Note: the PDK is modified. The flow below ran on ASAP7 with modified .lib files, in which the cells' delays, pin capacitances and power were randomly rescaled. The results are therefore not those of the original ASAP7. The other PDK files (.lef, .gds, wire RC) are unchanged.

===== config.mk =====
export PLATFORM = asap7
export DESIGN_NAME = instruction_prefetch_axil_flat
export DESIGN_NICKNAME = d
export VERILOG_FILES = /design/src/rtl/instruction_prefetch_axil_pkg.sv /design/src/rtl/instruction_prefetch_axil_if.sv /design/src/rtl/instruction_prefetch_axil_fifo.sv /design/src/rtl/instruction_prefetch_axil.sv /design/src/flat_wrapper.sv
export SDC_FILE = /design/constraint.sdc
export NUM_CORES = 1
export LEC_CHECK = 0
export BUFFER_PORTS_ARGS = -buffer_cell BUFx3_ASAP7_75t_R
export CAP_MARGIN = 0
export CORE_ASPECT_RATIO = 0.7
export CORE_MARGIN = 1.2
export CORE_UTILIZATION = 61
export CORNER = TC
export CTS_CLUSTER_SIZE = 10
export DETAILED_ROUTE_END_ITERATION = 10
export PLACE_DENSITY = 0.93
export SYNTH_ARGS = -nofsm -noshare
export SYNTH_HDL_FRONTEND = slang
export SYNTH_SLANG_ARGS = --single-unit
export TC_NLDM_LIB_FILES = /design/modified/asap7sc7p5t_AO_RVT_TT_nldm_211120.lib /design/modified/asap7sc7p5t_INVBUF_RVT_TT_nldm_220122.lib /design/modified/asap7sc7p5t_OA_RVT_TT_nldm_211120.lib /design/modified/asap7sc7p5t_SIMPLE_RVT_TT_nldm_211120.lib /design/modified/asap7sc7p5t_SEQ_RVT_TT_nldm_220123.lib
export TNS_END_PERCENT = 5

===== constraint.sdc =====
# times in ps, capacitances in fF
create_clock -name i_Clock -period 1398 [get_ports i_Clock]
set_input_delay 279.6 -clock i_Clock [delete_from_list [all_inputs] [get_ports i_Clock]]
set_output_delay 279.6 -clock i_Clock [all_outputs]
set_load 5 [all_outputs]

===== src/rtl/instruction_prefetch_axil_pkg.sv =====
// Shared types and constants for the instruction prefetch unit.
//   XLEN            : data / PC width
//   AXI_RESP_*      : AXI read response encodings
//   ar_state_e      : read-address channel states
//   fetch_entry_t   : one prefetch buffer entry {instruction, pc, error}
package instruction_prefetch_axil_pkg;

  localparam int unsigned XLEN = 32;

  localparam logic [1:0] AXI_RESP_OKAY   = 2'b00;
  localparam logic [1:0] AXI_RESP_SLVERR = 2'b10;

  typedef enum logic {
    AR_IDLE = 1'b0,
    AR_WAIT = 1'b1
  } ar_state_e;

  typedef struct packed {
    logic [XLEN-1:0] instr;
    logic [XLEN-1:0] pc;
    logic            err;
  } fetch_entry_t;

endpackage


===== src/rtl/instruction_prefetch_axil_if.sv =====
// AXI4-Lite read-only bus (AR + R channels).
//   master : drives araddr/arvalid/rready, samples arready/rdata/rresp/rvalid
//   slave  : the opposite direction
interface instruction_prefetch_axil_if #(
  parameter int unsigned ADDR_WIDTH = 16
);
  logic [ADDR_WIDTH-1:0] araddr;
  logic                  arvalid;
  logic                  arready;
  logic [31:0]           rdata;
  logic [1:0]            rresp;
  logic                  rvalid;
  logic                  rready;

  modport master (
    output araddr, arvalid, rready,
    input  arready, rdata, rresp, rvalid
  );

  modport slave (
    input  araddr, arvalid, rready,
    output arready, rdata, rresp, rvalid
  );
endinterface


===== src/rtl/instruction_prefetch_axil_fifo.sv =====
// Synchronous prefetch buffer with flush; head entry is visible combinationally
// from storage so it stays stable until popped.
//   i_Clock, i_Reset_N : clock, async active-low reset
//   i_Flush            : empty the buffer (wins over push/pop)
//   i_Push, i_Data     : write one entry
//   i_Pop              : drop the head entry
//   o_Head             : current head entry
//   o_Count            : number of valid entries
module instruction_prefetch_axil_fifo
  import instruction_prefetch_axil_pkg::*;
#(
  parameter int unsigned DEPTH = 4
) (
  input  logic                         i_Clock,
  input  logic                         i_Reset_N,
  input  logic                         i_Flush,
  input  logic                         i_Push,
  input  fetch_entry_t                 i_Data,
  input  logic                         i_Pop,
  output fetch_entry_t                 o_Head,
  output logic [$clog2(DEPTH+1)-1:0]   o_Count
);
  localparam int unsigned PW = $clog2(DEPTH);
  localparam int unsigned CW = $clog2(DEPTH+1);

  fetch_entry_t  r_mem [DEPTH];
  logic [PW-1:0] r_wr_ptr;
  logic [PW-1:0] r_rd_ptr;
  logic [CW-1:0] r_count;

  // Storage, pointers and occupancy; push into a full buffer is legal only with a pop.
  always_ff @(posedge i_Clock or negedge i_Reset_N) begin
    if (!i_Reset_N) begin
      for (int unsigned i = 0; i < DEPTH; i++) r_mem[i] <= '0;
      r_wr_ptr <= '0;
      r_rd_ptr <= '0;
      r_count  <= '0;
    end else if (i_Flush) begin
      r_wr_ptr <= '0;
      r_rd_ptr <= '0;
      r_count  <= '0;
    end else begin
      if (i_Push) begin
        r_mem[r_wr_ptr] <= i_Data;
        r_wr_ptr        <= r_wr_ptr + PW'(1);
      end
      if (i_Pop) r_rd_ptr <= r_rd_ptr + PW'(1);
      r_count <= r_count + CW'(i_Push) - CW'(i_Pop);
    end
  end

  assign o_Head  = r_mem[r_rd_ptr];
  assign o_Count = r_count;
endmodule


===== src/rtl/instruction_prefetch_axil.sv =====
// Instruction prefetch unit: issues AXI4-Lite reads ahead of the core, keeps up
// to FIFO_DEPTH reads in flight, buffers the returned words with their PC and
// hands them over on a valid/ready handshake. Redirect flushes the buffer and
// discards responses of reads already issued.
//   i_Clock, i_Reset_N   : clock, async active-low reset
//   i_Redirect(_Addr)    : one-cycle restart of fetch at a new word-aligned PC
//   o_Instruction*       : head-of-buffer word, PC, error flag, valid
//   i_Instruction_Ready  : core accepts head
//   m_axil               : AXI4-Lite read master
module instruction_prefetch_axil
  import instruction_prefetch_axil_pkg::*;
#(
  parameter int unsigned    ADDR_WIDTH = 16,
  parameter int unsigned    FIFO_DEPTH = 4,
  parameter logic [XLEN-1:0] RESET_ADDR = '0
) (
  input  logic                       i_Clock,
  input  logic                       i_Reset_N,
  input  logic                       i_Redirect,
  input  logic [XLEN-1:0]            i_Redirect_Addr,
  output logic [XLEN-1:0]            o_Instruction,
  output logic [XLEN-1:0]            o_Instruction_Addr,
  output logic                       o_Instruction_Error,
  output logic                       o_Instruction_Valid,
  input  logic                       i_Instruction_Ready,
  instruction_prefetch_axil_if.master m_axil
);
  localparam int unsigned CW = $clog2(FIFO_DEPTH+1);

  ar_state_e             r_ar_state;
  logic                  r_arvalid;
  logic [ADDR_WIDTH-1:0] r_araddr;
  logic [XLEN-1:0]       r_fetch_pc;   // next address to put on AR
  logic [XLEN-1:0]       r_resp_pc;    // PC of the next kept R beat
  logic [CW-1:0]         r_outstanding;
  logic [CW-1:0]         r_drop;

  logic                  w_ar_hs;
  logic                  w_r_beat;
  logic                  w_push;
  logic                  w_pop;
  logic [CW-1:0]         w_count;
  logic [CW-1:0]         w_count_next;
  logic [CW-1:0]         w_out_next;
  logic [CW-1:0]         w_drop_redirect;
  logic                  w_credit;
  logic [XLEN-1:0]       w_redirect_pc;
  logic [XLEN-1:0]       w_issue_pc;
  fetch_entry_t          w_head;
  fetch_entry_t          w_push_data;
  logic                  w_unused;

  assign w_redirect_pc = {i_Redirect_Addr[XLEN-1:2], 2'b00};
  assign w_unused      = &{1'b0, i_Redirect_Addr[1:0]};

  assign w_ar_hs  = r_arvalid & m_axil.arready;
  assign w_r_beat = m_axil.rvalid;
  assign w_push   = w_r_beat & (r_drop == '0) & ~i_Redirect;
  assign w_pop    = o_Instruction_Valid & i_Instruction_Ready & ~i_Redirect;

  assign w_out_next   = r_outstanding + CW'(w_ar_hs) - CW'(w_r_beat);
  assign w_count_next = i_Redirect ? '0 : (w_count + CW'(w_push) - CW'(w_pop));
  // Buffer space is reserved for every read in flight, so R never needs backpressure.
  assign w_credit     = (({1'b0, w_count_next} + {1'b0, w_out_next}) < (CW+1)'(FIFO_DEPTH));
  // A still-pending AR becomes outstanding later; its response must be discarded too.
  assign w_drop_redirect = w_out_next + CW'(r_arvalid & ~m_axil.arready);
  assign w_issue_pc      = i_Redirect ? w_redirect_pc : r_fetch_pc;

  assign w_push_data = '{instr: m_axil.rdata, pc: r_resp_pc,
                         err: (m_axil.rresp != AXI_RESP_OKAY)};

  // AR channel FSM plus outstanding/drop bookkeeping.
  always_ff @(posedge i_Clock or negedge i_Reset_N) begin
    if (!i_Reset_N) begin
      r_ar_state    <= AR_IDLE;
      r_arvalid     <= 1'b0;
      r_araddr      <= '0;
      r_fetch_pc    <= RESET_ADDR;
      r_resp_pc     <= RESET_ADDR;
      r_outstanding <= '0;
      r_drop        <= '0;
    end else begin
      r_outstanding <= w_out_next;

      if (i_Redirect) begin
        r_drop     <= w_drop_redirect;
        r_resp_pc  <= w_redirect_pc;
        r_fetch_pc <= w_redirect_pc;
      end else if (w_r_beat) begin
        if (r_drop != '0) r_drop    <= r_drop - CW'(1);
        else              r_resp_pc <= r_resp_pc + XLEN'(4);
      end

      case (r_ar_state)
        AR_IDLE: begin
          if (w_credit) begin
            r_ar_state <= AR_WAIT;
            r_arvalid  <= 1'b1;
            r_araddr   <= ADDR_WIDTH'(w_issue_pc);
            r_fetch_pc <= w_issue_pc + XLEN'(4);
          end
        end
        AR_WAIT: begin
          // Address held until accepted; back-to-back issue keeps 1 read per cycle.
          if (w_ar_hs) begin
            if (w_credit && !i_Redirect) begin
              r_araddr   <= ADDR_WIDTH'(r_fetch_pc);
              r_fetch_pc <= r_fetch_pc + XLEN'(4);
            end else begin
              r_ar_state <= AR_IDLE;
              r_arvalid  <= 1'b0;
            end
          end
        end
        default: r_ar_state <= AR_IDLE;
      endcase
    end
  end

  instruction_prefetch_axil_fifo #(
    .DEPTH (FIFO_DEPTH)
  ) u_fifo (
    .i_Clock   (i_Clock),
    .i_Reset_N (i_Reset_N),
    .i_Flush   (i_Redirect),
    .i_Push    (w_push),
    .i_Data    (w_push_data),
    .i_Pop     (w_pop),
    .o_Head    (w_head),
    .o_Count   (w_count)
  );

  assign m_axil.arvalid = r_arvalid;
  assign m_axil.araddr  = r_araddr;
  assign m_axil.rready  = 1'b1;

  assign o_Instruction       = w_head.instr;
  assign o_Instruction_Addr  = w_head.pc;
  assign o_Instruction_Error = w_head.err;
  assign o_Instruction_Valid = (w_count != '0);
endmodule


===== src/flat_wrapper.sv =====
// flat-port wrapper written by rule: the top's interface ports become plain ports
module instruction_prefetch_axil_flat import instruction_prefetch_axil_pkg::*;
#(
  parameter int unsigned    ADDR_WIDTH = 16,
  parameter int unsigned    FIFO_DEPTH = 4,
  parameter logic [XLEN-1:0] RESET_ADDR = '0
)
  (i_Clock, i_Reset_N, i_Redirect, i_Redirect_Addr, o_Instruction, o_Instruction_Addr, o_Instruction_Error, o_Instruction_Valid, i_Instruction_Ready, m_axil_araddr, m_axil_arvalid, m_axil_rready, m_axil_arready, m_axil_rdata, m_axil_rresp, m_axil_rvalid);
  instruction_prefetch_axil_if #(.ADDR_WIDTH(ADDR_WIDTH)) m_axil_i ();
  input  logic i_Clock;
  input  logic i_Reset_N;
  input  logic i_Redirect;
  input  logic [XLEN-1:0] i_Redirect_Addr;
  output logic [XLEN-1:0] o_Instruction;
  output logic [XLEN-1:0] o_Instruction_Addr;
  output logic o_Instruction_Error;
  output logic o_Instruction_Valid;
  input  logic i_Instruction_Ready;
  output wire logic [$bits(m_axil_i.araddr)-1:0] m_axil_araddr;
  output wire logic [$bits(m_axil_i.arvalid)-1:0] m_axil_arvalid;
  output wire logic [$bits(m_axil_i.rready)-1:0] m_axil_rready;
  input wire logic [$bits(m_axil_i.arready)-1:0] m_axil_arready;
  input wire logic [$bits(m_axil_i.rdata)-1:0] m_axil_rdata;
  input wire logic [$bits(m_axil_i.rresp)-1:0] m_axil_rresp;
  input wire logic [$bits(m_axil_i.rvalid)-1:0] m_axil_rvalid;
  assign m_axil_araddr = m_axil_i.araddr;
  assign m_axil_arvalid = m_axil_i.arvalid;
  assign m_axil_rready = m_axil_i.rready;
  assign m_axil_i.arready = m_axil_arready;
  assign m_axil_i.rdata = m_axil_rdata;
  assign m_axil_i.rresp = m_axil_rresp;
  assign m_axil_i.rvalid = m_axil_rvalid;
  instruction_prefetch_axil #(.ADDR_WIDTH(ADDR_WIDTH), .FIFO_DEPTH(FIFO_DEPTH), .RESET_ADDR(RESET_ADDR)) u_core (.i_Clock(i_Clock), .i_Reset_N(i_Reset_N), .i_Redirect(i_Redirect), .i_Redirect_Addr(i_Redirect_Addr), .o_Instruction(o_Instruction), .o_Instruction_Addr(o_Instruction_Addr), .o_Instruction_Error(o_Instruction_Error), .o_Instruction_Valid(o_Instruction_Valid), .i_Instruction_Ready(i_Instruction_Ready), .m_axil(m_axil_i));
endmodule

===== asap7_excerpts/config.mk =====
# Excerpt of asap7/config.mk
# A value set with ?= is a default, which the design's own settings replace.
export DONT_USE_CELLS          = *x1p*_ASAP7* *xp*_ASAP7*
export DONT_USE_CELLS          += SDF* ICG*
export IO_PLACER_H             ?= M4
export IO_PLACER_V             ?= M5
export PLACE_DENSITY ?= 0.60
export MIN_ROUTING_LAYER       ?= M2
export MIN_CLK_ROUTING_LAYER   ?= M4
export MAX_ROUTING_LAYER       ?= M7

===== asap7_excerpts/tech.lef =====
# Excerpt of asap7/lef/asap7_tech_1x_201209.lef
LAYER M2
  TYPE ROUTING ;
  DIRECTION HORIZONTAL ;
  WIDTH 0.018 ;
  PITCH 0.045 0.036 ;
END M2
LAYER M3
  TYPE ROUTING ;
  DIRECTION VERTICAL ;
  PITCH 0.036 ;
  WIDTH 0.018 ;
END M3
LAYER M4
  TYPE ROUTING ;
  DIRECTION HORIZONTAL ;
  PITCH 0.048 ;
  WIDTH 0.024 ;
END M4
LAYER M5
  TYPE ROUTING ;
  DIRECTION VERTICAL ;
  PITCH 0.048 ;
  WIDTH 0.024 ;
END M5
LAYER M6
  TYPE ROUTING ;
  DIRECTION HORIZONTAL ;
  PITCH 0.064 ;
  WIDTH 0.032 ;
END M6
LAYER M7
  TYPE ROUTING ;
  DIRECTION VERTICAL ;
  PITCH 0.064 ;
  WIDTH 0.032 ;
  TYPE ROUTING ;
  DIRECTION VERTICAL ;
END M7
# Excerpt of asap7/lef/asap7sc7p5t_28_R_1x_220121a.lef
SITE asap7sc7p5t
  CLASS CORE ;
  SIZE 0.054 BY 0.270 ;
END asap7sc7p5t

===== asap7_excerpts/setRC.tcl =====
# Excerpt of asap7/setRC.tcl
# Resistance in kohm and capacitance in fF, per um of wire. Final timing uses extracted values instead.
set_layer_rc -layer M2 -resistance 4.62311E-02 -capacitance 1.84542E-01
set_layer_rc -layer M3 -resistance 3.63251E-02 -capacitance 1.53955E-01
set_layer_rc -layer M4 -resistance 2.03083E-02 -capacitance 1.89434E-01
set_layer_rc -layer M5 -resistance 1.93005E-02 -capacitance 1.71593E-01
set_layer_rc -layer M6 -resistance 1.18619E-02 -capacitance 1.76146E-01
set_layer_rc -layer M7 -resistance 1.25311E-02 -capacitance 1.47030E-01
set_wire_rc -signal -resistance 3.23151E-02 -capacitance 1.73323E-01
set_wire_rc -clock -resistance 5.13971E-02 -capacitance 1.44549E-01

===== asap7_excerpts/modified/cells.lib =====
/* Modified .lib (not the original ASAP7 values) */
/* An excerpt, not the whole library; the values are the modified ones that the flow read. It holds,
   for a selection of cell families, the type with the most total area after synthesis. Some cells
   of the worst setup path after synthesis are included. Delay tables are given for some arcs of
   that path, cut to the rows and columns near its slews and loads. Where several tables fit an
   arc's edges, the slowest sets its delay; tables that set no delay on this path are left out.
   Further tables are examples, with their first few index points only. Units and nominal
   conditions, the same in each file, are given once. Everything else is left out. */
/* /design/modified/asap7sc7p5t_AO_RVT_TT_nldm_211120.lib (modified) */
library (asap7sc7p5t_AO_RVT_TT_nldm_211120) {
  delay_model : table_lookup;
  capacitive_load_unit (1,ff);
  leakage_power_unit : "1pW";
  time_unit : "1ps";
  voltage_unit : "1V";
  nom_voltage : 0.7;
  lu_table_template (delay_template_7x7_x1) {
    variable_1 : input_net_transition;
    variable_2 : total_output_net_capacitance;
  }
  power_lut_template (power_template_7x7_x1) {
    variable_1 : input_transition_time;
    variable_2 : total_output_net_capacitance;
  }
  cell (AO21x1_ASAP7_75t_R) {
    area : 0.08748;
    leakage_power () {
      value : 92.2131;
    }
    pin (Y) {
      direction : output;
      function : "(A1 * A2) + (B)";
      internal_power () {
        related_pin : "B";
        when : "(!A1 * !A2)";
        rise_power (power_template_7x7_x1) {
          index_1 ("5, 10, 20");
          index_2 ("0.72, 1.44, 2.88");
          values ( \
            "0.0849005, 0.0883058, 0.0910938", \
            "0.0814061, 0.0846191, 0.0875095", \
            "0.0779822, 0.0806901, 0.0843377" \
          );
        }
      }
    }
    pin (A1) {
      direction : input;
      capacitance : 0.706152;
    }
    pin (A2) {
      direction : input;
      capacitance : 0.723925;
    }
    pin (B) {
      direction : input;
      capacitance : 0.724836;
    }
  }
  cell (AO221x1_ASAP7_75t_R) {
    area : 0.1458;
    pin (Y) {
      direction : output;
      function : "(A1 * A2) + (B1 * B2) + (C)";
      timing () {
        related_pin : "A2";
        timing_sense : positive_unate;
        timing_type : combinational;
        when : "(A1 * !B1 * !B2 * !C)";
        cell_rise (delay_template_7x7_x1) {
          index_1 ("10, 20, 40, 80");
          index_2 ("1.44, 2.88");
          values ( \
            "50.1533, 60.5631", \
            "53.8253, 64.2434", \
            "61.1717, 71.6053", \
            "73.0283, 83.5995" \
          );
        }
      }
    }
    pin (A1) {
      direction : input;
      capacitance : 0.599326;
    }
    pin (A2) {
      direction : input;
      capacitance : 0.55576;
    }
    pin (B1) {
      direction : input;
      capacitance : 0.657652;
    }
    pin (B2) {
      direction : input;
      capacitance : 0.615892;
    }
    pin (C) {
      direction : input;
      capacitance : 0.611706;
    }
  }
}
/* /design/modified/asap7sc7p5t_INVBUF_RVT_TT_nldm_220122.lib (modified) */
library (asap7sc7p5t_INVBUF_RVT_TT_nldm_211120) {
  lu_table_template (delay_template_7x7_x1) {
    variable_1 : input_net_transition;
    variable_2 : total_output_net_capacitance;
  }
  cell (BUFx2_ASAP7_75t_R) {
    area : 0.0729;
    leakage_power () {
      value : 62.756;
    }
    pin (Y) {
      direction : output;
      function : "A";
      timing () {
        related_pin : "A";
        timing_sense : positive_unate;
        timing_type : combinational;
        cell_rise (delay_template_7x7_x1) {
          index_1 ("20, 40, 80");
          index_2 ("2.88, 5.76, 11.52");
          values ( \
            "33.6798, 41.6263, 56.8127", \
            "40.9728, 49.0022, 64.2535", \
            "50.8042, 58.8918, 74.2251" \
          );
        }
      }
    }
    pin (A) {
      direction : input;
      capacitance : 0.544965;
    }
  }
  cell (INVx1_ASAP7_75t_R) {
    area : 0.04374;
    leakage_power () {
      value : 42.9734;
    }
    pin (Y) {
      direction : output;
      function : "!A";
      timing () {
        related_pin : "A";
        timing_sense : negative_unate;
        timing_type : combinational;
        cell_rise (delay_template_7x7_x1) {
          index_1 ("20, 40, 80");
          index_2 ("0.72, 1.44, 2.88, 5.76");
          values ( \
            "11.2454, 14.8105, 20.5297, 31.4838", \
            "15.2192, 20.0776, 27.389, 38.763", \
            "20.4513, 27.2796, 37.5785, 52.69" \
          );
        }
      }
    }
    pin (A) {
      direction : input;
      capacitance : 0.669522;
    }
  }
}
/* /design/modified/asap7sc7p5t_OA_RVT_TT_nldm_211120.lib (modified) */
library (asap7sc7p5t_OA_RVT_TT_nldm_211120) {
  lu_table_template (delay_template_7x7_x1) {
    variable_1 : input_net_transition;
    variable_2 : total_output_net_capacitance;
  }
  cell (OA21x2_ASAP7_75t_R) {
    area : 0.10206;
    leakage_power () {
      value : 151.149;
    }
    pin (Y) {
      direction : output;
      function : "(A1 * B) + (A2 * B)";
    }
    pin (A1) {
      direction : input;
      capacitance : 0.621246;
    }
    pin (A2) {
      direction : input;
      capacitance : 0.655078;
    }
    pin (B) {
      direction : input;
      capacitance : 0.641372;
    }
  }
  cell (OAI21x1_ASAP7_75t_R) {
    area : 0.11664;
    pin (Y) {
      direction : output;
      function : "(!A1 * !A2) + (!B)";
      timing () {
        related_pin : "B";
        timing_sense : negative_unate;
        timing_type : combinational;
        when : "(!A1 * A2)";
        cell_fall (delay_template_7x7_x1) {
          index_1 ("20, 40");
          index_2 ("1.44, 2.88, 5.76, 11.52");
          values ( \
            "17.2572, 22.2789, 31.7004, 50.6974", \
            "22.36, 28.8219, 39.5422, 58.3946" \
          );
        }
      }
    }
    pin (A1) {
      direction : input;
      capacitance : 1.24589;
    }
    pin (A2) {
      direction : input;
      capacitance : 1.0668;
    }
    pin (B) {
      direction : input;
      capacitance : 1.40077;
    }
  }
}
/* /design/modified/asap7sc7p5t_SIMPLE_RVT_TT_nldm_211120.lib (modified) */
library (asap7sc7p5t_SIMPLE_RVT_TT_nldm_211120) {
  lu_table_template (delay_template_7x7_x1) {
    variable_1 : input_net_transition;
    variable_2 : total_output_net_capacitance;
  }
  power_lut_template (power_template_7x7_x1) {
    variable_1 : input_transition_time;
    variable_2 : total_output_net_capacitance;
  }
  cell (AND2x2_ASAP7_75t_R) {
    area : 0.08748;
    leakage_power () {
      value : 124.322;
    }
    pin (Y) {
      direction : output;
      function : "(A * B)";
    }
    pin (A) {
      direction : input;
      capacitance : 0.724989;
    }
    pin (B) {
      direction : input;
      capacitance : 0.789483;
    }
  }
  cell (AND4x1_ASAP7_75t_R) {
    area : 0.10206;
    pin (Y) {
      direction : output;
      function : "(A * B * C * D)";
      timing () {
        related_pin : "B";
        timing_sense : positive_unate;
        timing_type : combinational;
        cell_rise (delay_template_7x7_x1) {
          index_1 ("40, 80");
          index_2 ("1.44, 2.88, 5.76, 11.52");
          values ( \
            "41.8207, 49.0216, 62.0026, 86.3258", \
            "48.6505, 56.2383, 69.4288, 93.996" \
          );
        }
      }
    }
    pin (A) {
      direction : input;
      capacitance : 0.89193;
    }
    pin (B) {
      direction : input;
      capacitance : 0.828782;
    }
    pin (C) {
      direction : input;
      capacitance : 0.823956;
    }
    pin (D) {
      direction : input;
      capacitance : 0.851669;
    }
  }
  cell (FAx1_ASAP7_75t_R) {
    area : 0.20412;
    leakage_power () {
      value : 129.435;
    }
    pin (CON) {
      direction : output;
      function : "(!A * !B) + (!A * !CI) + (!B * !CI)";
    }
    pin (SN) {
      direction : output;
      function : "(A * B * !CI) + (A * !B * CI) + (!A * B * CI) + (!A * !B * !CI)";
      timing () {
        related_pin : "CI";
        timing_sense : positive_unate;
        timing_type : combinational;
        when : "(!A * B)";
        cell_fall (delay_template_7x7_x1) {
          index_1 ("20, 40");
          index_2 ("1.44, 2.88");
          values ( \
            "91.3455, 137.356", \
            "101.796, 147.748" \
          );
        }
      }
    }
    pin (A) {
      direction : input;
      capacitance : 2.15581;
    }
    pin (B) {
      direction : input;
      capacitance : 2.35612;
    }
    pin (CI) {
      direction : input;
      capacitance : 1.76346;
    }
  }
  cell (NAND2x1_ASAP7_75t_R) {
    area : 0.08748;
    leakage_power () {
      value : 51.0919;
    }
    pin (Y) {
      direction : output;
      function : "(!A) + (!B)";
      timing () {
        related_pin : "B";
        timing_sense : negative_unate;
        timing_type : combinational;
        cell_fall (delay_template_7x7_x1) {
          index_1 ("20, 40, 80");
          index_2 ("0.72, 1.44, 2.88, 5.76");
          values ( \
            "12.1568, 15.5995, 21.1174, 30.9229", \
            "15.3554, 20.11, 27.5688, 38.9781", \
            "19.0175, 25.4516, 35.7243, 51.2308" \
          );
        }
      }
      internal_power () {
        related_pin : "B";
        rise_power (power_template_7x7_x1) {
          index_1 ("5, 10, 20");
          index_2 ("0.72, 1.44, 2.88");
          values ( \
            "0.182261, 0.189512, 0.195384", \
            "0.175091, 0.180771, 0.187342", \
            "0.167998, 0.17232, 0.178867" \
          );
        }
      }
    }
    pin (A) {
      direction : input;
      capacitance : 1.45557;
    }
    pin (B) {
      direction : input;
      capacitance : 1.45579;
    }
  }
  cell (NOR2x1_ASAP7_75t_R) {
    area : 0.08748;
    leakage_power () {
      value : 41.0314;
    }
    pin (Y) {
      direction : output;
      function : "(!A * !B)";
      timing () {
        related_pin : "A";
        timing_sense : negative_unate;
        timing_type : combinational;
        cell_rise (delay_template_7x7_x1) {
          index_1 ("5, 10");
          index_2 ("0.72, 1.44");
          values ( \
            "13.3894, 17.437", \
            "15.5586, 19.6382" \
          );
        }
      }
    }
    pin (A) {
      direction : input;
      capacitance : 1.38188;
    }
    pin (B) {
      direction : input;
      capacitance : 1.40371;
    }
  }
  cell (OR3x1_ASAP7_75t_R) {
    area : 0.08748;
    leakage_power () {
      value : 52.3568;
    }
    pin (Y) {
      direction : output;
      function : "(A) + (B) + (C)";
      timing () {
        related_pin : "B";
        timing_sense : positive_unate;
        timing_type : combinational;
        cell_fall (delay_template_7x7_x1) {
          index_1 ("20, 40, 80, 160");
          index_2 ("0.72, 1.44");
          values ( \
            "33.4434, 37.3175", \
            "38.2821, 42.2034", \
            "45.5664, 49.6878", \
            "56.3813, 60.7878" \
          );
        }
      }
    }
    pin (A) {
      direction : input;
      capacitance : 0.757132;
    }
    pin (B) {
      direction : input;
      capacitance : 0.707919;
    }
    pin (C) {
      direction : input;
      capacitance : 0.708285;
    }
  }
  cell (TIEHIx1_ASAP7_75t_R) {
    area : 0.04374;
    leakage_power () {
      value : 0.587478;
    }
    pin (H) {
      direction : output;
      function : "1";
    }
  }
  cell (XNOR2x2_ASAP7_75t_R) {
    area : 0.16038;
    leakage_power () {
      value : 149.018;
    }
    pin (Y) {
      direction : output;
      function : "(A * B) + (!A * !B)";
      timing () {
        related_pin : "A";
        timing_sense : positive_unate;
        timing_type : combinational;
        when : "B";
        cell_rise (delay_template_7x7_x1) {
          index_1 ("5, 10");
          index_2 ("1.44, 2.88, 5.76");
          values ( \
            "22.1207, 25.8538, 32.2649", \
            "23.287, 27.0197, 33.432" \
          );
        }
      }
    }
    pin (A) {
      direction : input;
      capacitance : 1.08937;
    }
    pin (B) {
      direction : input;
      capacitance : 1.05319;
    }
  }
}
/* /design/modified/asap7sc7p5t_SEQ_RVT_TT_nldm_220123.lib (modified) */
library (asap7sc7p5t_SEQ_RVT_TT_nldm_220123) {
  lu_table_template (delay_template_7x7) {
    variable_1 : input_net_transition;
    variable_2 : total_output_net_capacitance;
  }
  power_lut_template (passive_power_template_7x1) {
    variable_1 : input_transition_time;
  }
  cell (DFFASRHQNx1_ASAP7_75t_R) {
    area : 0.37908;
    leakage_power () {
      value : 288.555;
    }
    pin (QN) {
      direction : output;
      function : "IQN";
      timing () {
        related_pin : "CLK";
        timing_sense : non_unate;
        timing_type : rising_edge;
        cell_rise (delay_template_7x7) {
          index_1 ("5, 10");
          index_2 ("0.72, 1.44, 2.88");
          values ( \
            "53.3374, 58.7315, 67.6017", \
            "55.1311, 60.5234, 69.3996" \
          );
        }
      }
    }
    pin (CLK) {
      direction : input;
      capacitance : 0.536963;
      internal_power () {
        when : "(!D * !RESETN * !SETN * !QN)";
        rise_power (passive_power_template_7x1) {
          index_1 ("5, 10, 20");
          values ( \
            "0.283035, 0.279954, 0.274782" \
          );
        }
      }
    }
    pin (D) {
      direction : input;
      capacitance : 0.651548;
    }
    pin (RESETN) {
      direction : input;
      capacitance : 0.858156;
    }
    pin (SETN) {
      direction : input;
      capacitance : 1.25216;
    }
    ff (IQN,IQNN) {
      clear : "!SETN";
      clocked_on : "CLK";
      next_state : "!D";
      preset : "!RESETN";
    }
  }
}

(results with the modified .lib)
# ---- Word-level counts from Yosys, hierarchy flattened
# Index checks and enable logic that the tools add are counted.
# W data, S select, Z words.
dict set report totals {
  in_bits 72
  output_inout_bits 84
  wordCells 104
  register_bits 355
}
dict set report op_classes {
  eq_ne 5
  reduce_logical 16
  order_cmp 4
  muxes 34
  bitwise_logic 11
  addsub 12
}
# cell n
set op_table {}
lappend op_table {{$bwmux W260} 1}
lappend op_table {{$mux W32} 7}
lappend op_table {{$mux W65} 3}
lappend op_table {{$bmux W65 S2} 1}
lappend op_table {{$demux W65 S2} 1}
lappend op_table {{$add A32 B3 Y32 const B} 3}
lappend op_table {{$pmux W32 S2} 1}
lappend op_table {{$mux W16} 3}
lappend op_table {{$pmux W16 S2} 1}
lappend op_table {{$mux W3} 4}
lappend op_table {{$reduce_bool A2 Y1} 5}
lappend op_table {{$mux W2} 4}
lappend op_table {{$ne A2 B2 Y1 const B} 4}
lappend op_table {{$add A3 B1 Y3} 2}
lappend op_table {{$ge A3 B3 Y1 const B} 2}
lappend op_table {{$mux W1} 6}
lappend op_table {{$not A2 Y3} 2}
lappend op_table {{$reduce_and A2 Y1} 3}
lappend op_table {{$reduce_and A3 Y1} 2}
lappend op_table {{$reduce_bool A3 Y1} 2}
lappend op_table {{$sub A3 B1 Y3} 2}
lappend op_table {{$and A1 B1 Y1} 5}
lappend op_table {{$add A2 B1 Y2 const B} 2}
lappend op_table {{$add A3 B3 Y4} 1}
lappend op_table {{other kinds (12)} 15}

# ---- Depth between registers and ports, before layout
dict set report logic_depth {
  depth_word 12
  depth_mapped 17
  ltp_nobuf 12
}

# ---- Modules after synthesis
# From an unflattened synthesis, not the netlist that was laid out.
dict set report hier_totals {
  cells_unflattened 2156
  hier_area_um2 297.505
}
# mod instances cells_per_inst seq_area_each_um2 area_per_inst_um2
set by_module_without_submodules {}
lappend by_module_without_submodules {instruction_prefetch_axil_fifo 1 1593 101.214 221.558}
lappend by_module_without_submodules {instruction_prefetch_axil 1 563 26.536 75.947}

# ---- Worst setup path before layout
# No wires, ideal clock.
dict set report synth_timing {
  path_type {input port to flip-flop}
  start {input port i_Redirect}
  end {register u_core.r_araddr[0] (netlist: u_core.m_axil.araddr[0])}
  path_buffers 5
  path_stages 16
  slack_ps 370.4
  required_ps 1369.1
  arrival_ps 998.6
  setup_time_ps 28.9
  cell_sequence {BUFx2 > INVx1 > BUFx2 > BUFx2 > AND4x1 > AO21x1 > NAND2x1 > FAx1 > INVx1 > AO221x1 > OA21x2 > BUFx3 > OAI21x1 > BUFx2 > OR3x1 > OAI21x1}
}
dict set report synth_between {
  elab_chain_cells 10
  elab_cells_between_ends 16
  cone_classes {add/sub (3); order compare (1); eq/ne (2); mux (4); bitwise (3); reduce/logical (3)}
}
# element line
set synth_rtl {}
lappend synth_rtl {{from (decl)} flat_wrapper.sv:12} ;# input logic i_Redirect;
lappend synth_rtl {{$not A1 Y1 (no line)} n/a}
lappend synth_rtl {{$and A1 B1 Y1} instruction_prefetch_axil.sv:58} ;# assign w_push = w_r_beat & (r_drop == '0) & ~i_Redirect;
lappend synth_rtl {{$add A3 B1 Y3} instruction_prefetch_axil.sv:62} ;# assign w_count_next = i_Redirect ? '0 : (w_count + CW'(w_push) - CW'(w_pop));
lappend synth_rtl {{$sub A3 B1 Y3} instruction_prefetch_axil.sv:62}
lappend synth_rtl {{$mux W3} instruction_prefetch_axil.sv:62}
lappend synth_rtl {{$add A3 B3 Y4} instruction_prefetch_axil.sv:64} ;# assign w_credit = (({1'b0, w_count_next} + {1'b0, w_out_next}) < (CW+1)'(FIFO_DEPTH));
lappend synth_rtl {{$lt A4 B3 Y1} instruction_prefetch_axil.sv:64}
lappend synth_rtl {{$logic_and A1 B1 Y1} instruction_prefetch_axil.sv:106} ;# if (w_credit && !i_Redirect) begin
lappend synth_rtl {{$ne A2 B2 Y1 (no line)} n/a}
lappend synth_rtl {{$reduce_and A3 Y1 (no line)} n/a}
lappend synth_rtl {{to (signal assigned)} instruction_prefetch_axil.sv:99} ;# r_araddr <= ADDR_WIDTH'(w_issue_pc);
lappend synth_rtl {{to (signal assigned)} instruction_prefetch_axil.sv:107} ;# r_araddr <= ADDR_WIDTH'(r_fetch_pc);
lappend synth_rtl {{to (decl)} instruction_prefetch_axil.sv:32} ;# logic [ADDR_WIDTH-1:0] r_araddr;
# Several ways; a longest one is shown, not always the timed one. The select of a mux whose other input is x is not followed.
# A chain may end at the register's enable or synchronous reset.

# ---- Worst setup path in the final report
dict set report layout_timing {
  start {register u_core.u_fifo.r_rd_ptr[0]}
  end {output port o_Instruction_Addr[21]}
}
dict set report layout_between {
  elab_chain_cells 4
}
# element line
set layout_rtl {}
lappend layout_rtl {{from (decl)} instruction_prefetch_axil_fifo.sv:28} ;# logic [PW-1:0] r_rd_ptr;
lappend layout_rtl {{from (signal assigned)} instruction_prefetch_axil_fifo.sv:47} ;# if (i_Pop) r_rd_ptr <= r_rd_ptr + PW'(1);
lappend layout_rtl {{$not A2 Y3 (not written as such)} instruction_prefetch_axil_fifo.sv:52} ;# assign o_Head = r_mem[r_rd_ptr];
lappend layout_rtl {{$bmux W65 S2} instruction_prefetch_axil_fifo.sv:52}
lappend layout_rtl {{$mux W65 (not written as such) (2 in series)} instruction_prefetch_axil_fifo.sv:52}
lappend layout_rtl {{to (decl)} flat_wrapper.sv:15} ;# output logic [XLEN-1:0] o_Instruction_Addr;
# Every way passes these cells. The select of a mux whose other input is x is not followed.

# ---- Use of the excerpt's cells after synthesis
# cell n area_um2
set synth_cell_usage {}
lappend synth_cell_usage {DFFASRHQNx1 329 124.717}
lappend synth_cell_usage {AO21x1 323 28.256}
lappend synth_cell_usage {NAND2x1 223 19.508}
lappend synth_cell_usage {OA21x2 135 13.778}
lappend synth_cell_usage {NOR2x1 142 12.422}
lappend synth_cell_usage {BUFx2 149 10.862}
lappend synth_cell_usage {INVx1 198 8.661}
lappend synth_cell_usage {AND2x2 84 7.348}
lappend synth_cell_usage {XNOR2x2 28 4.491}
lappend synth_cell_usage {OR3x1 26 2.274}
lappend synth_cell_usage {OAI21x1 14 1.633}
lappend synth_cell_usage {AND4x1 8 0.816}
lappend synth_cell_usage {AO221x1 5 0.729}
lappend synth_cell_usage {FAx1 2 0.408}
lappend synth_cell_usage {TIEHIx1 1 0.044}
lappend synth_cell_usage {{other types (20)} 224 25.005}
lappend synth_cell_usage {total 1891 260.953}

# ---- Cell delays on the worst setup path before layout
# No wires, ideal clock.
dict set report synth_path_start {
  path_type {input port to flip-flop}
  port_arrival_ps 279.6
}
# cell pins edges input_slew_ps fanout load_fF arc_delay_ps
set synth_path_arcs {}
lappend synth_path_arcs {BUFx2 A->Y fall->fall 0.0 9 6.90 35.6}
lappend synth_path_arcs {INVx1 A->Y fall->rise 36.1 7 5.25 35.3}
lappend synth_path_arcs {BUFx2 A->Y rise->rise 50.0 10 10.91 65.1}
lappend synth_path_arcs {BUFx2 A->Y rise->rise 68.0 10 9.24 65.2}
lappend synth_path_arcs {AND4x1 B->Y rise->rise 59.2 2 3.07 53.4}
lappend synth_path_arcs {AO21x1 B->Y rise->rise 37.2 2 2.16 45.6}
lappend synth_path_arcs {NAND2x1 B->Y rise->fall 37.8 1 1.76 21.2}
lappend synth_path_arcs {FAx1 CI->SN fall->fall 25.1 2 1.46 94.6}
lappend synth_path_arcs {INVx1 A->Y fall->rise 67.8 2 1.25 23.4}
lappend synth_path_arcs {AO221x1 A2->Y rise->rise 27.0 2 1.72 58.4}
lappend synth_path_arcs {OA21x2 A2->Y rise->rise 35.9 2 1.28 33.3}
lappend synth_path_arcs {BUFx3 A->Y rise->rise 13.9 10 8.59 38.1}
lappend synth_path_arcs {OAI21x1 B->Y rise->fall 38.5 8 5.54 38.1}
lappend synth_path_arcs {BUFx2 A->Y fall->fall 50.4 10 7.70 58.7}
lappend synth_path_arcs {OR3x1 B->Y fall->fall 40.7 1 1.40 42.1}
lappend synth_path_arcs {OAI21x1 B->Y fall->rise 18.5 1 0.65 10.9}
dict set report synth_path_end {
  arrival_ps 998.6
  required_ps 1369.1
  slack_ps 370.4
}

(results with the modified .lib)
==> insert_results.sql <==
INSERT INTO impl_metrics (metric_group, metric, value, unit) VALUES
('cts', 'clkLatencyLatePin', '125', 'ps'),
('timing', 'finalWorstSetupSlack', '433.0', 'ps'),
('timing', 'final_hold_viol_count', '0', ''),
('cts', 'ctsHoldBuffers', '0', ''),
('grt', 'grt_start_max_net_pins', '100', ''),
('timing', 'max_freq', '1.036', 'GHz'),
('worst_setup_path', 'critPathArrivalTime', '685', 'ps'),
('grt', 'gr-total-overflow', '0', ''),
('worst_setup_path', 'worstSetupStartpointType', 'register', ''),
('cts', 'cts.htree.levels', '2', ''),
('timing', 'number_of_failing_setup_endpoints_in_the_final_timing_report', '0', ''),
('placed_design', 'detailedPlacementHpwl', '3534', 'um'),
('timing', 'post-route-min-period', '965.0', 'ps'),
('timing', 'tightest_slew', '286.2', 'ps'),
('yosys', 'synth_sequential_area_ratio', '47.79', '%'),
('yosys', 'gate_count_after_technology_mapping', '1891', ''),
('worst_setup_path', 'timing.critical_path.fanout_max', '87', ''),
('timing', 'slew_violations', '0', ''),
('grt', 'globalRouteTotalUtil', '12.10', '%'),
('route', 'detailedRoute.firstPassIterationCount', '4', ''),
('cts', 'cts-buffers-inserted', '38', ''),
('cts', 'clock_tree_from_tritoncts', 'done', ''),
('route', 'drcViolationCount', '0', ''),
('route', 'total_detailed_routing_wirelength', '5433', 'um'),
('power', 'fin_total_pwr', '1.204', 'mW'),
('worst_setup_path', 'critical_path_max_stage_delay', '121', 'ps'),
('route', 'drt.antenna.violating_nets', '0', ''),
('finish', 'n_antenna_cell', '0', ''),
('finish', 'fillCellCount', '1917', ''),
('cts', 'cts.repair.resized', '0', ''),
('yosys', 'synth_async_sr_flop_share', '100.0', '%'),
('floorplanning', 'die_x', '27.12', 'um'),
('placed_design', 'placed_area', '283.1', 'sq um'),
('worst_hold_path', 'timing.hold.worst.class', 'register to register', ''),
('yosys', 'post_synthesis_mean_instance_area', '0.1380', 'sq um'),
('yosys', 'yosys_warnings', '1', ''),
('timing', 'timing.hold.ws', '66.49', 'ps'),
('yosys', 'yosys.cell_types.count', '35', ''),
('route', 'dr.first_iter.drc_count', '524', ''),
('floorplanning', 'die_area', '534.4', 'sq um'),
('route', 'highest-signal-layer', 'M5', ''),
('cts', 'tritoncts_num_sinks', '329', ''),
('floorplanning', 'design.portCount', '156', ''),
('placed_design', 'placement.io_buffers', '150', ''),
('finish', 'final_cells', '2403', ''),
('finish', 'net_count_reported_at_finish', '2350', ''),
('route', 'total_via_count_after_detailed_routing', '18479', ''),
('power', 'power_density', '4071', 'mW/mm^2'),
('grt', 'grt_first_pass_wirelength', '8569', 'um'),
('cts', 'worst_setup_hold_path_clk_slew', '15', 'ps'),
('timing', 'timing.clock.skew', '11.74', 'ps'),
('worst_setup_path', 'required', '1118', 'ps'),
('cts', 'cts-root-buf', 'BUFx8_ASAP7_75t_R', ''),
('timing', 'post-route-period-util', '69.03', '%'),
('route', 'detail_route.vias_per_cell', '7.690', ''),
('placed_design', 'dpl_worst_slack', '458.4', 'ps'),
('placed_design', 'dpl.cell_count', '2361', ''),
('route', 'm3_wirelength', '2672', 'um'),
('outcome', 'outcome', 'complete, no violations', ''),
('finish', 'design_area', '295.8', 'sq um'),
('cts', 'cts_setup_buffers', '0', ''),
('finish', 'layout-area-overhead-vs-synth', '13.35', '%'),
('worst_setup_path', 'cp_cell_sequence', 'BUFx3 > BUFx6f > NOR2x1 > AO21x1 > AO21x1 > BUFx3', ''),
('run', 'max_cap_violations', '0', ''),
('finish', 'multi_input_area', '115.4', 'sq um'),
('finish', 'final_core_util', '70.46', '%'),
('yosys', 'synth-seq-cells', '329', ''),
('finish', 'drive_above_1_share', '26.09', '%'),
('finish', 'regArea', '124.7', 'sq um'),
('floorplanning', 'floorplan.initialDensity', '62.17', '%'),
('floorplanning', 'row_count', '63', '');
==> cells in the mapped netlist, types with 8 or more instances <==
library cell	count	area (sq um)
OA21x2_ASAP7_75t_R	135	13.78
AND3x1_ASAP7_75t_R	20	1.750
BUFx3_ASAP7_75t_R	11	0.9623
DFFASRHQNx1_ASAP7_75t_R	329	124.7
BUFx2_ASAP7_75t_R	149	10.86
AND4x1_ASAP7_75t_R	8	0.8165
AO32x1_ASAP7_75t_R	18	2.100
INVx1_ASAP7_75t_R	198	8.661
AOI21x1_ASAP7_75t_R	24	2.799
OR2x2_ASAP7_75t_R	23	2.012
AO21x1_ASAP7_75t_R	323	28.26
OAI21x1_ASAP7_75t_R	14	1.633
OR3x1_ASAP7_75t_R	26	2.274
AND2x2_ASAP7_75t_R	84	7.348
NOR2x1_ASAP7_75t_R	142	12.42
XNOR2x2_ASAP7_75t_R	28	4.491
OA211x2_ASAP7_75t_R	92	10.73
NAND2x1_ASAP7_75t_R	223	19.51
==> worst max-delay path, delay by kind of cell, from the launching register on <==
kind / cells / cell delay (ps)
buf+inv: 3 / 262
compound gates: 2 / 97
flops: 1 / 72
simple gates: 1 / 56
==> final cells by class <==
cell class	count	share of cell area, %
Sequential cell	329	42.16
Multi-Input combinational cell	1200	39.02
Timing Repair Buffer	177	5.600
Tie cell	332	4.910
Clock buffer	40	4.007
Inverter	198	2.938
Tap cell	126	1.242
Clock inverter	1	0.1183
==> flip-flops by register name, summed over array words and instances, names as in the netlist <==
register / flops
u_core.u_fifo.r_rd_ptr: 2
u_core.r_outstanding: 3
u_core.m_axil.arvalid: 1
u_core.r_ar_state: 1
u_core.r_drop: 3
u_core.u_fifo.o_Count: 3
u_core.u_fifo.r_wr_ptr: 2
u_core.r_resp_pc: 30
u_core.r_fetch_pc: 16
u_core.m_axil.araddr: 16
u_core.u_fifo.r_mem: 252
==> layer usage <==
layer	up-vias	global-route usage [%]
M1	6614	-
M2	10033	29.04
M3	1623	24.91
M4	209	2.741
M5	0	2.731
M6	0	0
M7	-	0
==> cell families after synthesis <==
kind of cell | after synthesis | synth area share [%]
adder cells (fa/ha/maj) | 2 | 0.1564
XOR/XNOR | 35 | 2.151
flip-flops | 329 | 47.79
other | 2 | 0.03352
AO/OA/AOI/OAI | 620 | 23.52
buffers and inverters | 360 | 7.945
AND/OR/NAND/NOR | 543 | 18.40
==> report_power, final <==
part	switching [mW]	total [mW]	internal (mW)
clock	0.119	0.328	0.209
combinational	0.264	0.478	0.213
sequential	0.0565	0.398	0.341
total	0.440	1.20	0.764
==> layout by cell type (no fill, tap or decap), types with 3 or more instances in the layout <==
cell,count
OAI21x1_ASAP7_75t_R,14
AO22x1_ASAP7_75t_R,5
OA211x2_ASAP7_75t_R,92
XNOR2x2_ASAP7_75t_R,28
INVx1_ASAP7_75t_R,196
AO21x1_ASAP7_75t_R,323
AOI21x1_ASAP7_75t_R,24
AO221x1_ASAP7_75t_R,5
BUFx3_ASAP7_75t_R,165
OR3x1_ASAP7_75t_R,26
BUFx16f_ASAP7_75t_R,34
NAND2x1_ASAP7_75t_R,223
AND3x1_ASAP7_75t_R,20
BUFx6f_ASAP7_75t_R,10
AND2x2_ASAP7_75t_R,84
XOR2x2_ASAP7_75t_R,7
AO32x1_ASAP7_75t_R,18
NOR2x1_ASAP7_75t_R,142
DFFASRHQNx1_ASAP7_75t_R,329
OR2x2_ASAP7_75t_R,23
OA21x2_ASAP7_75t_R,135
AND4x1_ASAP7_75t_R,8
AND5x1_ASAP7_75t_R,3
OR5x1_ASAP7_75t_R,5
BUFx8_ASAP7_75t_R,5
OR4x1_ASAP7_75t_R,6
TIEHIx1_ASAP7_75t_R,330
==> worst paths after layout <==
| check | slack, ps | to | from | cells after the start |
|---|---|---|---|---|
| setup reg to reg | 674 | u_core.m_axil.araddr[0]$_DFFE_PN0P_ | u_core.u_fifo.o_Count[1]$_DFF_PN0_ | 11 |
| max in group asynchronous | 953 | u_core.r_resp_pc[7]$_DFFE_PN0P_ | i_Reset_N | 3 |
| min in group asynchronous | 158 | u_core.r_outstanding[0]$_DFF_PN0_ | i_Reset_N | 1 |
| setup / recovery | 433 | o_Instruction_Addr[21] | u_core.u_fifo.r_rd_ptr[0]$_DFFE_PN0P_ | 6 |
| hold / removal | 66 | u_core.r_fetch_pc[1]$_DFFE_PN0P_ | u_core.r_fetch_pc[1]$_DFFE_PN0P_ | 1 |
| hold reg to reg | 66 | u_core.r_fetch_pc[1]$_DFFE_PN0P_ | u_core.r_fetch_pc[1]$_DFFE_PN0P_ | 1 |
(Power assumes the default switching activity.)
